`src/rtl/dht11_pkg.sv`:
```
// Shared definitions for the DHT11 measurement scheduler.
// Contents:
//   dht_state_t   - scheduler FSM states
//   DHT_*         - default parameter values for the scheduler
//   cnt_width()   - register width needed to hold 0..modulus-1 (minimum 1 bit)
package dht11_pkg;

  typedef enum logic [1:0] {
    IDLE  = 2'd0,
    START = 2'd1,
    WAIT  = 2'd2,
    GAP   = 2'd3
  } dht_state_t;

  localparam int DHT_PERIOD_S    = 5;
  localparam int DHT_MIN_GAP_S   = 2;
  localparam int DHT_MAX_RETRY   = 3;
  localparam int DHT_TIMEOUT_CYC = 5_000_000;

  function automatic int cnt_width(input int modulus);
    return (modulus > 1) ? $clog2(modulus) : 1;
  endfunction

endpackage

```
`src/rtl/dht11_meas_scheduler_tick_counter.sv`:
```
// sched_tick_counter: modulo-MODULUS counter advanced by a tick pulse.
// Ports:
//   clk    in  system clock
//   reset  in  asynchronous, active-high
//   clear  in  synchronous clear; holds the count at 0 and suppresses wrap
//   tick   in  advance enable (one step per cycle it is high)
//   wrap   out combinational; high in the tick cycle that takes the count
//              from MODULUS-1 back to 0
module sched_tick_counter
  import dht11_pkg::*;
#(
  parameter int MODULUS = 2
) (
  input  logic clk,
  input  logic reset,
  input  logic clear,
  input  logic tick,
  output logic wrap
);

  localparam int W = cnt_width(MODULUS);
  localparam logic [W-1:0] LAST = W'(MODULUS - 1);

  logic [W-1:0] count;

  assign wrap = tick && !clear && (count == LAST);

  // Count ticks, folding back to zero after the last value so the wrap
  // pulse repeats every MODULUS ticks.
  always_ff @(posedge clk or posedge reset) begin
    if (reset) begin
      count <= '0;
    end else if (clear) begin
      count <= '0;
    end else if (tick) begin
      if (count == LAST) begin
        count <= '0;
      end else begin
        count <= count + 1'b1;
      end
    end
  end

endmodule

```
`src/rtl/dht11_meas_scheduler.sv`:
```
// dht11_meas_scheduler: decides when the DHT11 controller runs a frame.
// Merges manual and periodic requests into a one-deep pending flag, issues a
// single start pulse per attempt, retries failed reads, and enforces a
// sec_tick-based hold-off after every attempt.
// Ports:
//   clk, reset           clock; asynchronous active-high reset
//   sec_tick             1 Hz one-cycle pulse
//   auto_en              level, enables periodic measurements
//   man_req              one-cycle manual request
//   dht_start            one-cycle start pulse to the controller
//   dht_done             controller finished a frame (one cycle)
//   dht_valid            checksum OK, meaningful only with dht_done
//   rh_in, temp_in       frame bytes, meaningful only with dht_done
//   rh_data, temp_data   last good reading
//   data_valid           one-cycle pulse, rh_data/temp_data just updated
//   err                  one-cycle pulse, measurement failed after all retries
//   busy                 high whenever the FSM is not IDLE
//   fail_cnt             failed measurements, saturating at 255
module dht11_meas_scheduler #(
  parameter int PERIOD_S    = dht11_pkg::DHT_PERIOD_S,
  parameter int MIN_GAP_S   = dht11_pkg::DHT_MIN_GAP_S,
  parameter int MAX_RETRY   = dht11_pkg::DHT_MAX_RETRY,
  parameter int TIMEOUT_CYC = dht11_pkg::DHT_TIMEOUT_CYC
) (
  input  logic       clk,
  input  logic       reset,
  input  logic       sec_tick,
  input  logic       auto_en,
  input  logic       man_req,
  output logic       dht_start,
  input  logic       dht_done,
  input  logic       dht_valid,
  input  logic [7:0] rh_in,
  input  logic [7:0] temp_in,
  output logic [7:0] rh_data,
  output logic [7:0] temp_data,
  output logic       data_valid,
  output logic       err,
  output logic       busy,
  output logic [7:0] fail_cnt
);

  import dht11_pkg::*;

  localparam int TMO_W   = cnt_width(TIMEOUT_CYC);
  localparam int RETRY_W = cnt_width(MAX_RETRY + 1);

  localparam logic [TMO_W-1:0]   TMO_LAST      = TMO_W'(TIMEOUT_CYC - 1);
  localparam logic [RETRY_W-1:0] RETRY_LIMIT   = RETRY_W'(MAX_RETRY);

  dht_state_t         state;
  logic               pending;
  logic               retry_flag;
  logic [RETRY_W-1:0] retry_cnt;
  logic [TMO_W-1:0]   tmo_cnt;

  logic period_wrap;
  logic gap_wrap;
  logic new_req;
  logic leave_idle;
  logic good_read;
  logic attempt_failed;

  // The period counter keeps running through busy states so the auto rate
  // does not drift with measurement length; dropping auto_en parks it at 0.
  sched_tick_counter #(.MODULUS(PERIOD_S)) u_period_cnt (
    .clk   (clk),
    .reset (reset),
    .clear (!auto_en),
    .tick  (sec_tick && auto_en),
    .wrap  (period_wrap)
  );

  // The hold-off counter only sees ticks while in GAP and restarts from 0
  // on every entry.
  sched_tick_counter #(.MODULUS(MIN_GAP_S)) u_gap_cnt (
    .clk   (clk),
    .reset (reset),
    .clear (state != GAP),
    .tick  (sec_tick && (state == GAP)),
    .wrap  (gap_wrap)
  );

  // A request arriving directly in IDLE is acted on in the same cycle so the
  // start pulse follows it by exactly one clock.
  assign new_req        = man_req || period_wrap;
  assign leave_idle     = (state == IDLE) && (pending || new_req);
  assign good_read      = (state == WAIT) && dht_done && dht_valid;
  assign attempt_failed = (state == WAIT) &&
                          ((dht_done && !dht_valid) || (!dht_done && (tmo_cnt == TMO_LAST)));

  // One-deep request latch: anything arriving while a request is already
  // outstanding (or in the cycle it is taken) merges into it.
  always_ff @(posedge clk or posedge reset) begin
    if (reset) begin
      pending <= 1'b0;
    end else if (leave_idle) begin
      pending <= 1'b0;
    end else if (new_req) begin
      pending <= 1'b1;
    end
  end

  // Main sequencer with registered outputs. Pulse outputs default low every
  // cycle and are raised only on the transition that owns them.
  always_ff @(posedge clk or posedge reset) begin
    if (reset) begin
      state      <= IDLE;
      dht_start  <= 1'b0;
      data_valid <= 1'b0;
      err        <= 1'b0;
      busy       <= 1'b0;
      rh_data    <= 8'd0;
      temp_data  <= 8'd0;
      fail_cnt   <= 8'd0;
      retry_cnt  <= '0;
      retry_flag <= 1'b0;
      tmo_cnt    <= '0;
    end else begin
      dht_start  <= 1'b0;
      data_valid <= 1'b0;
      err        <= 1'b0;

      case (state)
        IDLE: begin
          if (leave_idle) begin
            state     <= START;
            dht_start <= 1'b1;
            busy      <= 1'b1;
          end
        end

        START: begin
          tmo_cnt <= '0;
          state   <= WAIT;
        end

        WAIT: begin
          if (good_read) begin
            rh_data    <= rh_in;
            temp_data  <= temp_in;
            data_valid <= 1'b1;
            retry_cnt  <= '0;
            state      <= GAP;
          end else if (attempt_failed) begin
            if (retry_cnt < RETRY_LIMIT) begin
              retry_cnt  <= retry_cnt + 1'b1;
              retry_flag <= 1'b1;
            end else begin
              err       <= 1'b1;
              retry_cnt <= '0;
              if (fail_cnt != 8'hFF) begin
                fail_cnt <= fail_cnt + 8'd1;
              end
            end
            state <= GAP;
          end else begin
            tmo_cnt <= tmo_cnt + 1'b1;
          end
        end

        GAP: begin
          // A pending retry goes straight back out; a queued request is
          // picked up from IDLE on the following cycle.
          if (gap_wrap) begin
            if (retry_flag) begin
              retry_flag <= 1'b0;
              dht_start  <= 1'b1;
              state      <= START;
            end else begin
              busy  <= 1'b0;
              state <= IDLE;
            end
          end
        end

        default: begin
          state <= IDLE;
          busy  <= 1'b0;
        end
      endcase
    end
  end

endmodule

```
`config.mk`:
```
export PLATFORM = asap7
export DESIGN_NAME = dht11_meas_scheduler
export DESIGN_NICKNAME = d
export VERILOG_FILES = /design/src/rtl/dht11_pkg.sv /design/src/rtl/dht11_meas_scheduler_tick_counter.sv /design/src/rtl/dht11_meas_scheduler.sv
export SDC_FILE = /design/constraint.sdc
export NUM_CORES = 1
export LEC_CHECK = 0
export BUFFER_PORTS_ARGS = -buffer_cell BUFx2_ASAP7_75t_R
export CORE_ASPECT_RATIO = 0.6
export CORE_MARGIN = 1
export CORE_UTILIZATION = 50
export CORNER = BC
export CTS_CLUSTER_SIZE = 25
export DETAILED_ROUTE_END_ITERATION = 8
export GPL_ROUTABILITY_DRIVEN = 0
export PLACE_DENSITY = 0.73
export SYNTH_ARGS = -nofsm -noshare
export SYNTH_HDL_FRONTEND = slang
export SYNTH_SLANG_ARGS = --single-unit
export TNS_END_PERCENT = 5
```
`constraint.sdc`:
```
# times in ps, capacitances in fF
create_clock -name clk -period 498 [get_ports clk]
set_input_delay 24.9 -clock clk [delete_from_list [all_inputs] [get_ports clk]]
set_output_delay 24.9 -clock clk [all_outputs]
set_load 1 [all_outputs]
```
==> results.toml, run 1 <==
[power]
power_leakage_nw = 27.5
peakVddDrop_mv = 2.75
p_per_area_nw_per_um2 = 11400

[job]
cap_viol_max_count = 0

[grt]
grt_overflow = 0
grt_max_degree = 62
grt_pass1_vias = 3012
grt_use_total = 0.0788
grt_first_pass_wirelength_um = 1370

[cts]
post-cts-setup-buffers = 0
ctsResizeCount = 0
cts.path.max_buffers = 2
clk_pin_slew_worst_paths_ps = 17
cts.sinks = 61
htree_num_levels = 3
cts_tree = "done"
cts_buffers = 9
root_buffer = "BUFx4"
clock_latency_ps = 46

[timing]
fin_tns_setup_ps = 0
fin_skew_ps = 2.87
fmax_mhz = 3570
slew_viol_final = 0
min_period_ps = 280
worst_pin_slew_ps = 142
slew_headroom = 0.556
hold_viol = 0
period_share = 0.563
rsz0062_at_grt = "no"
setup_viol = 0

[synthesis]
ys_types = 29
yosysTopAreaCellShare = 0.500
netlist_area_sq_um = 46.2
ys_top_cells_by_area = "DFFASRHQNx1, OA21x2, INVx1"
yosys_warnings = 1
ys.flop_type = "DFFASRHQNx1"
synth-seq-cells = 61
syn_inst = 323
synth_area_leader_cell = "DFFASRHQNx1"
synth.avg_cell_area_sq_um = 0.143
yosysSeqAreaShare = 0.500
synth-async-reset-ratio = 1.00

[routing]
vias = 3291
drc = 0
detail-route-antenna-nets = 0
dr.pass1.iters = 4
drt-vias-per-instance = 6.60
dr_wl_m3_um = 355
wire_per_inst_um = 1.69
dr.first_iter.drc_count = 90
wl_m2_um = 367
wl_m4_um = 86
wirelength_um = 843

[worst_setup_path]
critPathKind = "flip-flop to flip-flop"
r2r_end = "tmo_cnt[16]"
required_ps = 531
worst_r2r_path_depth = 6
cp_max_fo = 7
r2r-start = "tmo_cnt[0]"
r2r_slack_ps = 218
cp-start-kind = "flip-flop"
cp.arrival_ps = 313
end_kind = "flip-flop"

[finish]
antenna_cells = 0
drive_gt1_frac = 0.355
synthToLayoutAreaGrowth_pct = 19.9
multi_input_area_sq_um = 19.7
nets = 463
fill_cells = 505
area.sequential_sq_um = 23.1
final_area_sq_um = 55.4

[placement]
dp.final_hpwl_um = 605
placed_area_sq_um = 53.3
portBuffers = 50

[die]
core_area_sq_um = 90.1
die_area_sq_um = 136
ios = 51
die_h_um = 9.45
die_x_um = 14.4
start_util = 0.513
rows = 27

[status]
status = "completed"

[min_path]
hold_start = "rh_in[1]"
holdPathStages = 3
holdPathEnd = "rh_data[1]"
hp-class = "input pin to flip-flop"
[cell type report]
class,count,area share
tap,54,0.0284
timing repair buffer,57,0.0753
clock inverter,5,0.00737
clock buffer,11,0.0221
multi-input combinational,193,0.356
inverter,57,0.0450
tie,61,0.0482
sequential,61,0.417
[sequential cells by signal, indices dropped and copies added (netlist names), 2 cells and up]
name / cells
fail_cnt: 8
temp_data: 8
tmo_cnt: 23
state: 2
u_period_cnt.count: 3
rh_data: 8
retry_cnt: 2
[kinds of logic after synthesis]
family	share of synthesized area
other cells	0.000946
flops	0.500
xor+xnor	0.0416
compound gates	0.138
buf+inv	0.0716
simple gates	0.248
[placed cells by master (no fill, tap or decap), types with 14 or more instances in the layout]
cell type / synthesis / routed
OR3x1: 16 / 16
DFFASRHQNx1: 61 / 61
OA21x2: 26 / 26
AND3x1: 15 / 15
NOR2x1: 14 / 14
TIEHIx1: 1 / 61
INVx1: 57 / 57
BUFx2: 10 / 57
OR2x2: 24 / 24
[worst max path at each step]
stage               start  cells after the start  slack, ps           to
4_1_cts        tmo_cnt[0]                      6        221  tmo_cnt[16]
3_5_place_dp   tmo_cnt[0]                      6        224  tmo_cnt[16]
5_1_grt          state[0]                      6        213  tmo_cnt[17]
6_report       tmo_cnt[0]                      6        218  tmo_cnt[16]
2_1_floorplan  tmo_cnt[0]                      7        235  tmo_cnt[16]
3_3_place_gp   tmo_cnt[0]                      6        227  tmo_cnt[16]
[where the power goes]
part | switching (mW) | internal, mW | total (mW)
Clock | 0.0722 | 0.0649 | 0.137
Combinational | 0.120 | 0.121 | 0.242
Sequential | 0.0326 | 0.221 | 0.254
Total | 0.225 | 0.407 | 0.632
[metrics by stage]
step	power, mW	setup WS [ps]	hold slack (ps)	std cells	util
after detailed placement	0.497	224	40.9	477	0.592
final	0.632	218	1.94	499	0.615
after CTS	0.634	221	0.741	495	0.611
after global routing	0.653	213	0.112	499	0.615
after floorplan	0.442	235	23.7	383	-
after global placement	0.495	227	39.8	477	0.592
[critical path, stage by stage, from the launching register on]
cell and delay [ps]:
DFFASRHQNx1 52, OR3x2 36, OR4x2 42, OR5x1 52, OR4x1 41, XOR2x2 29, AND2x2 14
[cell usage after synthesis, types with 5 or more instances]
cell	number
AO21x1	13
AND3x1	15
XOR2x2	5
NAND2x1	8
OA21x2	26
DFFASRHQNx1	61
XNOR2x2	7
NOR2x1	14
INVx1	57
AND2x2	10
OR2x2	24
BUFx2	10
OR3x1	16
AND5x1	6
AND4x1	6
OA211x2	6
OAI21x1	13
OR4x1	9
[routing by layer]
metal  part of all wire  vias to the layer above  track usage
M1                    -                     1243            -
M2                 0.44                     1781        0.197
M3                 0.42                      227        0.130
M4                 0.10                       38       0.0337
M5                0.039                        2       0.0303
M6               0.0012                        0            0
M7                    0                        -            0
[what timing repair did]
item                                    in CTS  in global routing
endpoints found under the setup margin       0                  0
hold buffers                                 2                  4
hold endpoints to repair                     4                  4
(Power assumes the default switching activity.)
==> run 2: changes to the inputs <==
==> constraint.sdc (replaced) <==
# times in ps, capacitances in fF
create_clock -name clk -period 270 [get_ports clk]
set_input_delay 13.5 -clock clk [delete_from_list [all_inputs] [get_ports clk]]
set_output_delay 13.5 -clock clk [all_outputs]
set_load 1 [all_outputs]
==> run 2 against run 1 <==
Combinational power is 92% higher. Final area is 3.7% higher. Sequential power is 82% higher. Non-clock buffer count is 22 higher. Count of clock-buffer cells in the layout is 3 higher. Critical path type unchanged.
==> results.toml, run 2 (synthesis results as in run 1) <==
[routing]
dr.pass1.iters = 4
wirelength_um = 862
vias = 3355
wl_m4_um = 112
drc = 0
drt-vias-per-instance = 6.44
dr.first_iter.drc_count = 90
detail-route-antenna-nets = 0
wl_m2_um = 354
wire_per_inst_um = 1.65
dr_wl_m3_um = 370

[worst_setup_path]
cp_max_fo = 12
crit_buf_inv = 0
cpMostUsedCell = "AND5x1"
worstPathCellList = "AND4x1 > AND5x1 > AND5x1 > OA21x2 > AND5x1 > XNOR2x2"
critPathKind = "flip-flop to flip-flop"
required_ps = 303
critPathMaxStageDelay_ps = 56
path_delay_family = "simple AND/OR/NAND/NOR gates"
critPathSlowestCell = "DFFASRHQNx1"
end_kind = "flip-flop"
cp-start-kind = "flip-flop"
cp.arrival_ps = 287

[power]
p_per_area_nw_per_um2 = 21300
peakVddDrop_mv = 4.84
power_leakage_nw = 29.5

[cts]
cts.sinks = 61
root_buffer = "BUFx4"
cts_buffers = 9
cts_tree = "done"
htree_num_levels = 3
clock_latency_ps = 47
clk_pin_slew_worst_paths_ps = 17
cts.path.max_buffers = 2

[timing]
slew_viol_final = 0
fin_ws_ps = 16.2
fin_skew_ps = 3.32
min_period_ps = 254
slew_headroom = 0.523
fmax_mhz = 3940
period_share = 0.940
hold_viol = 0
worst_pin_slew_ps = 153
rsz0062_at_grt = "no"
fin_tns_setup_ps = 0
setup_viol = 0

[grt]
grt_max_degree = 62
grt_use_total = 0.0815
grt_first_pass_wirelength_um = 1420
grt_pass1_vias = 3007
grt_overflow = 0

[finish]
synthToLayoutAreaGrowth_pct = 24.3
fill_cells = 495
drive_gt1_frac = 0.385
final_common_cell = "BUFx2"
final_area_sq_um = 57.4
nets = 485
fin_util = 0.637
regMostFlops = "tmo_cnt"
final_cell_mix = "BUFx2, DFFASRHQNx1, TIEHIx1"
layoutNonFillerInstCount = 521
largest_reg_flops = 23
antenna_cells = 0

[placement]
dp.final_hpwl_um = 618
dp.cells = 485
placed_area_sq_um = 54.0
portBuffers = 50
pre_cts_ws_ps = 20.6

[status]
status = "completed"

[die]
die_area_sq_um = 136
rows = 27
start_util = 0.513
ios = 51
die_x_um = 14.4
die_h_um = 9.45
core_area_sq_um = 90.1

[job]
cap_viol_max_count = 0

[min_path]
hp-class = "input pin to flip-flop"
[run 2: area by class of cell]
cell class | instances | area [sq um] | share of cell area
Tie cell | 61 | 2.67 | 0.0464
Sequential cell | 61 | 23.1 | 0.403
Timing Repair Buffer | 79 | 5.89 | 0.103
Inverter | 57 | 2.49 | 0.0434
Clock inverter | 2 | 0.146 | 0.00254
Multi-Input combinational cell | 193 | 19.7 | 0.344
Clock buffer | 14 | 1.81 | 0.0315
Tap cell | 54 | 1.57 | 0.0274
[run 2: worst paths after layout]
path	slack, ps	end	cells past startpoint	start
min reg2reg	42	fail_cnt[7]	1	fail_cnt[7]
max	16	fail_cnt[3]	6	tmo_cnt[16]
min	2	pending	3	man_req
max reg2reg	16	fail_cnt[3]	6	tmo_cnt[16]
max in group asynchronous	226	tmo_cnt[14]	3	reset
min in group asynchronous	4	rh_data[4]	3	reset
[run 2: power by group]
part	internal, mW	switching (mW)	total, mW
logic	0.235	0.229	0.464
registers	0.408	0.0550	0.463
clock network	0.170	0.125	0.295
total	0.813	0.409	1.22
[run 2: through the flow]
stage	hold slack (ps)	power, mW
floorplan	12.3	0.816
global route	0.257	1.26
CTS	0.329	1.23
global placement	28.9	0.923
finish	2.14	1.22
detailed placement	29.2	0.927
[run 2: tightest hold or removal path: cells and delay by family]
family          cells  cell delay [ps]
compound gates      1               14
buf+inv             1               11
simple gates        1               22
[run 2: repair_timing]
action / 4_1_cts / 5_1_grt
hold endpoints to repair: 20 / 1
gates resized for setup: 0 / 0
hold buffers: 19 / 1
setup buffers: 0 / 0
setup endpoints to repair: 0 / 0
[run 2: metal layers]
metal | up-vias | part of all wire | global-route usage
M1 | 1287 | - | -
M2 | 1813 | 0.41 | 0.205
M3 | 222 | 0.43 | 0.133
M4 | 33 | 0.13 | 0.0427
M5 | 0 | 0.029 | 0.0221
M6 | 0 | 0 | 0
M7 | - | 0 | 0
==> run 3: changes to the inputs <==
--- a/config.mk
+++ b/config.mk
@@ -6,7 +6,7 @@
 export NUM_CORES = 1
 export LEC_CHECK = 0
 export BUFFER_PORTS_ARGS = -buffer_cell BUFx2_ASAP7_75t_R
-export CORE_ASPECT_RATIO = 0.6
+export CORE_ASPECT_RATIO = 1.1
 export CORE_MARGIN = 1
 export CORE_UTILIZATION = 50
 export CORNER = BC
==> run 3 against run 2 <==
Clock skew is 1.1 ps higher. Final cell count is 7.5% higher. Largest cell class unchanged. Flip-flop and latch count unchanged. Setup slack better by 2.4 ps. Sequential power hardly changed. Critical path type unchanged. Critical path depth increased by 1. Sequential share of layout area shrank 1.2 points. Fmax grew 0.95%.
==> results.toml, run 3 (synthesis results as in run 1) <==
[cts]
cts.sinks = 61
htree_num_levels = 3
root_buffer = "BUFx2"
clk_pin_slew_worst_paths_ps = 23
post-cts-setup-buffers = 0
clock_latency_ps = 46
cts.path.max_buffers = 2
cts_buffers = 9
cts_tree = "done"

[finish]
layoutNonFillerInstCount = 560
antenna_cells = 0
synthToLayoutAreaGrowth_pct = 28.0
final_cell_mix = "BUFx2, DFFASRHQNx1, TIEHIx1"
final_common_cell = "BUFx2"
drive_gt1_frac = 0.409
regMostFlops = "tmo_cnt"
largest_reg_flops = 23
nets = 504

[power]
power_mw = 1.19
peakVddDrop_mv = 6.26
p_per_area_nw_per_um2 = 20100
power_leakage_nw = 30.1

[timing]
slew_viol_final = 0
holdWs_ps = 2.95
fin_skew_ps = 4.37
worst_pin_slew_ps = 134
rsz0062_at_grt = "no"
min_period_ps = 251
setup_viol = 0
slew_headroom = 0.582
hold_viol = 0
fmax_mhz = 3980
period_share = 0.931
fin_tns_setup_ps = 0

[min_path]
hp-class = "input pin to flip-flop"

[routing]
dr.first_iter.drc_count = 122
wirelength_um = 865
wire_per_inst_um = 1.54
drt-vias-per-instance = 6.05
drc = 0
detail-route-antenna-nets = 0
vias = 3389
dr.pass1.iters = 3

[grt]
grt_use_total = 0.0796
grt_first_pass_wirelength_um = 1390
grt_max_degree = 24
grt_overflow = 0
grt_pass1_vias = 3206

[status]
status = "completed"

[worst_setup_path]
crit_path_start = "tmo_cnt[0]"
worst_r2r_path_depth = 7
cp-start-kind = "flip-flop"
critPathSlowestCell = "DFFASRHQNx1"
end_kind = "flip-flop"
worstPathCellList = "OR3x2 > OR4x2 > OR5x1 > BUFx3 > OR3x2 > OA211x2 > AO21x1"
critPathMaxStageDelay_ps = 53
cpMostUsedCell = "OR3x2"
r2r_slack_ps = 19
r2r_end = "tmo_cnt[20]"
crit_end = "tmo_cnt[20]"
r2r-start = "tmo_cnt[0]"
cp.arrival_ps = 294
critPathKind = "flip-flop to flip-flop"
required_ps = 312
cp_max_fo = 6

[placement]
portBuffers = 50
dp.final_hpwl_um = 606
dp.cells = 506

[die]
ios = 51
die_x_um = 11.2
die_area_sq_um = 135
start_util = 0.507
core_area_sq_um = 91.2
die_h_um = 12.1
rows = 37

[job]
cap_viol_max_count = 0
## run 3: changes by cell type in the layout (fill, tap and decap cells not counted), sizes merged
cell,change
BUF,+19
## run 3: how the worst min path moves through the flow
stage / from / end / slack, ps / cells past startpoint
final: rh_in[6] / rh_data[6] / 3 / 4
after CTS: auto_en / u_period_cnt.count[1] / 0.2 / 4
after global routing: rh_in[6] / rh_data[6] / 0.03 / 4
after global placement: auto_en / u_period_cnt.count[1] / 28 / 2
after floorplan: auto_en / u_period_cnt.count[1] / 12 / 1
after detailed placement: auto_en / u_period_cnt.count[1] / 28 / 2
## run 3: what timing repair did
item / CTS / global route
setup endpoints to repair: 0 / 0
resized for setup: 0 / 0
endpoints found under the hold margin: 41 / 17
hold buffers: 22 / 16
## run 3: worst max-delay path: cells and delay by family (launching register included)
kind / cells / cell delay (ps)
flip-flops: 1 / 53
AO/OA/AOI/OAI: 2 / 40
buffers and inverters: 1 / 19
AND/OR/NAND/NOR: 4 / 135
## run 3: stage by stage
step           area (sq um)  worst slack, ps  utilization
2_1_floorplan          48.8             6.64            -
3_3_place_gp           54.7             24.5        0.600
3_5_place_dp           54.7             21.6        0.600
4_1_cts                58.0             18.7        0.636
5_1_grt                59.2             12.6        0.649
6_report               59.2             18.6        0.649
## run 3: final cells by class
class	instances	area, sq um
flip-flops and latches	61	23.1
tie cells	61	2.67
clock inverters	2	0.146
multi-input cells	193	19.7
clock buffers	14	1.55
fillers	466	32.0
repair buffers	98	7.29
inverters	57	2.49
well taps	74	2.16
## run 3: per-layer routing
metal	vias to the layer above	track usage	wire length [um]
M3	162	0.166	453
M6	0	0	0
M4	52	0.0214	53
M1	1325	-	-
M7	-	0	0
M2	1850	0.170	317
M5	0	0.0334	41
## run 3: report_power, final
| group | total, mW | leakage (nW) | switching [mW] | internal (mW) |
|---|---|---|---|---|
| Combinational | 0.470 | 22.0 | 0.231 | 0.239 |
| Sequential | 0.461 | 6.83 | 0.0548 | 0.406 |
| Clock | 0.260 | 1.29 | 0.124 | 0.135 |
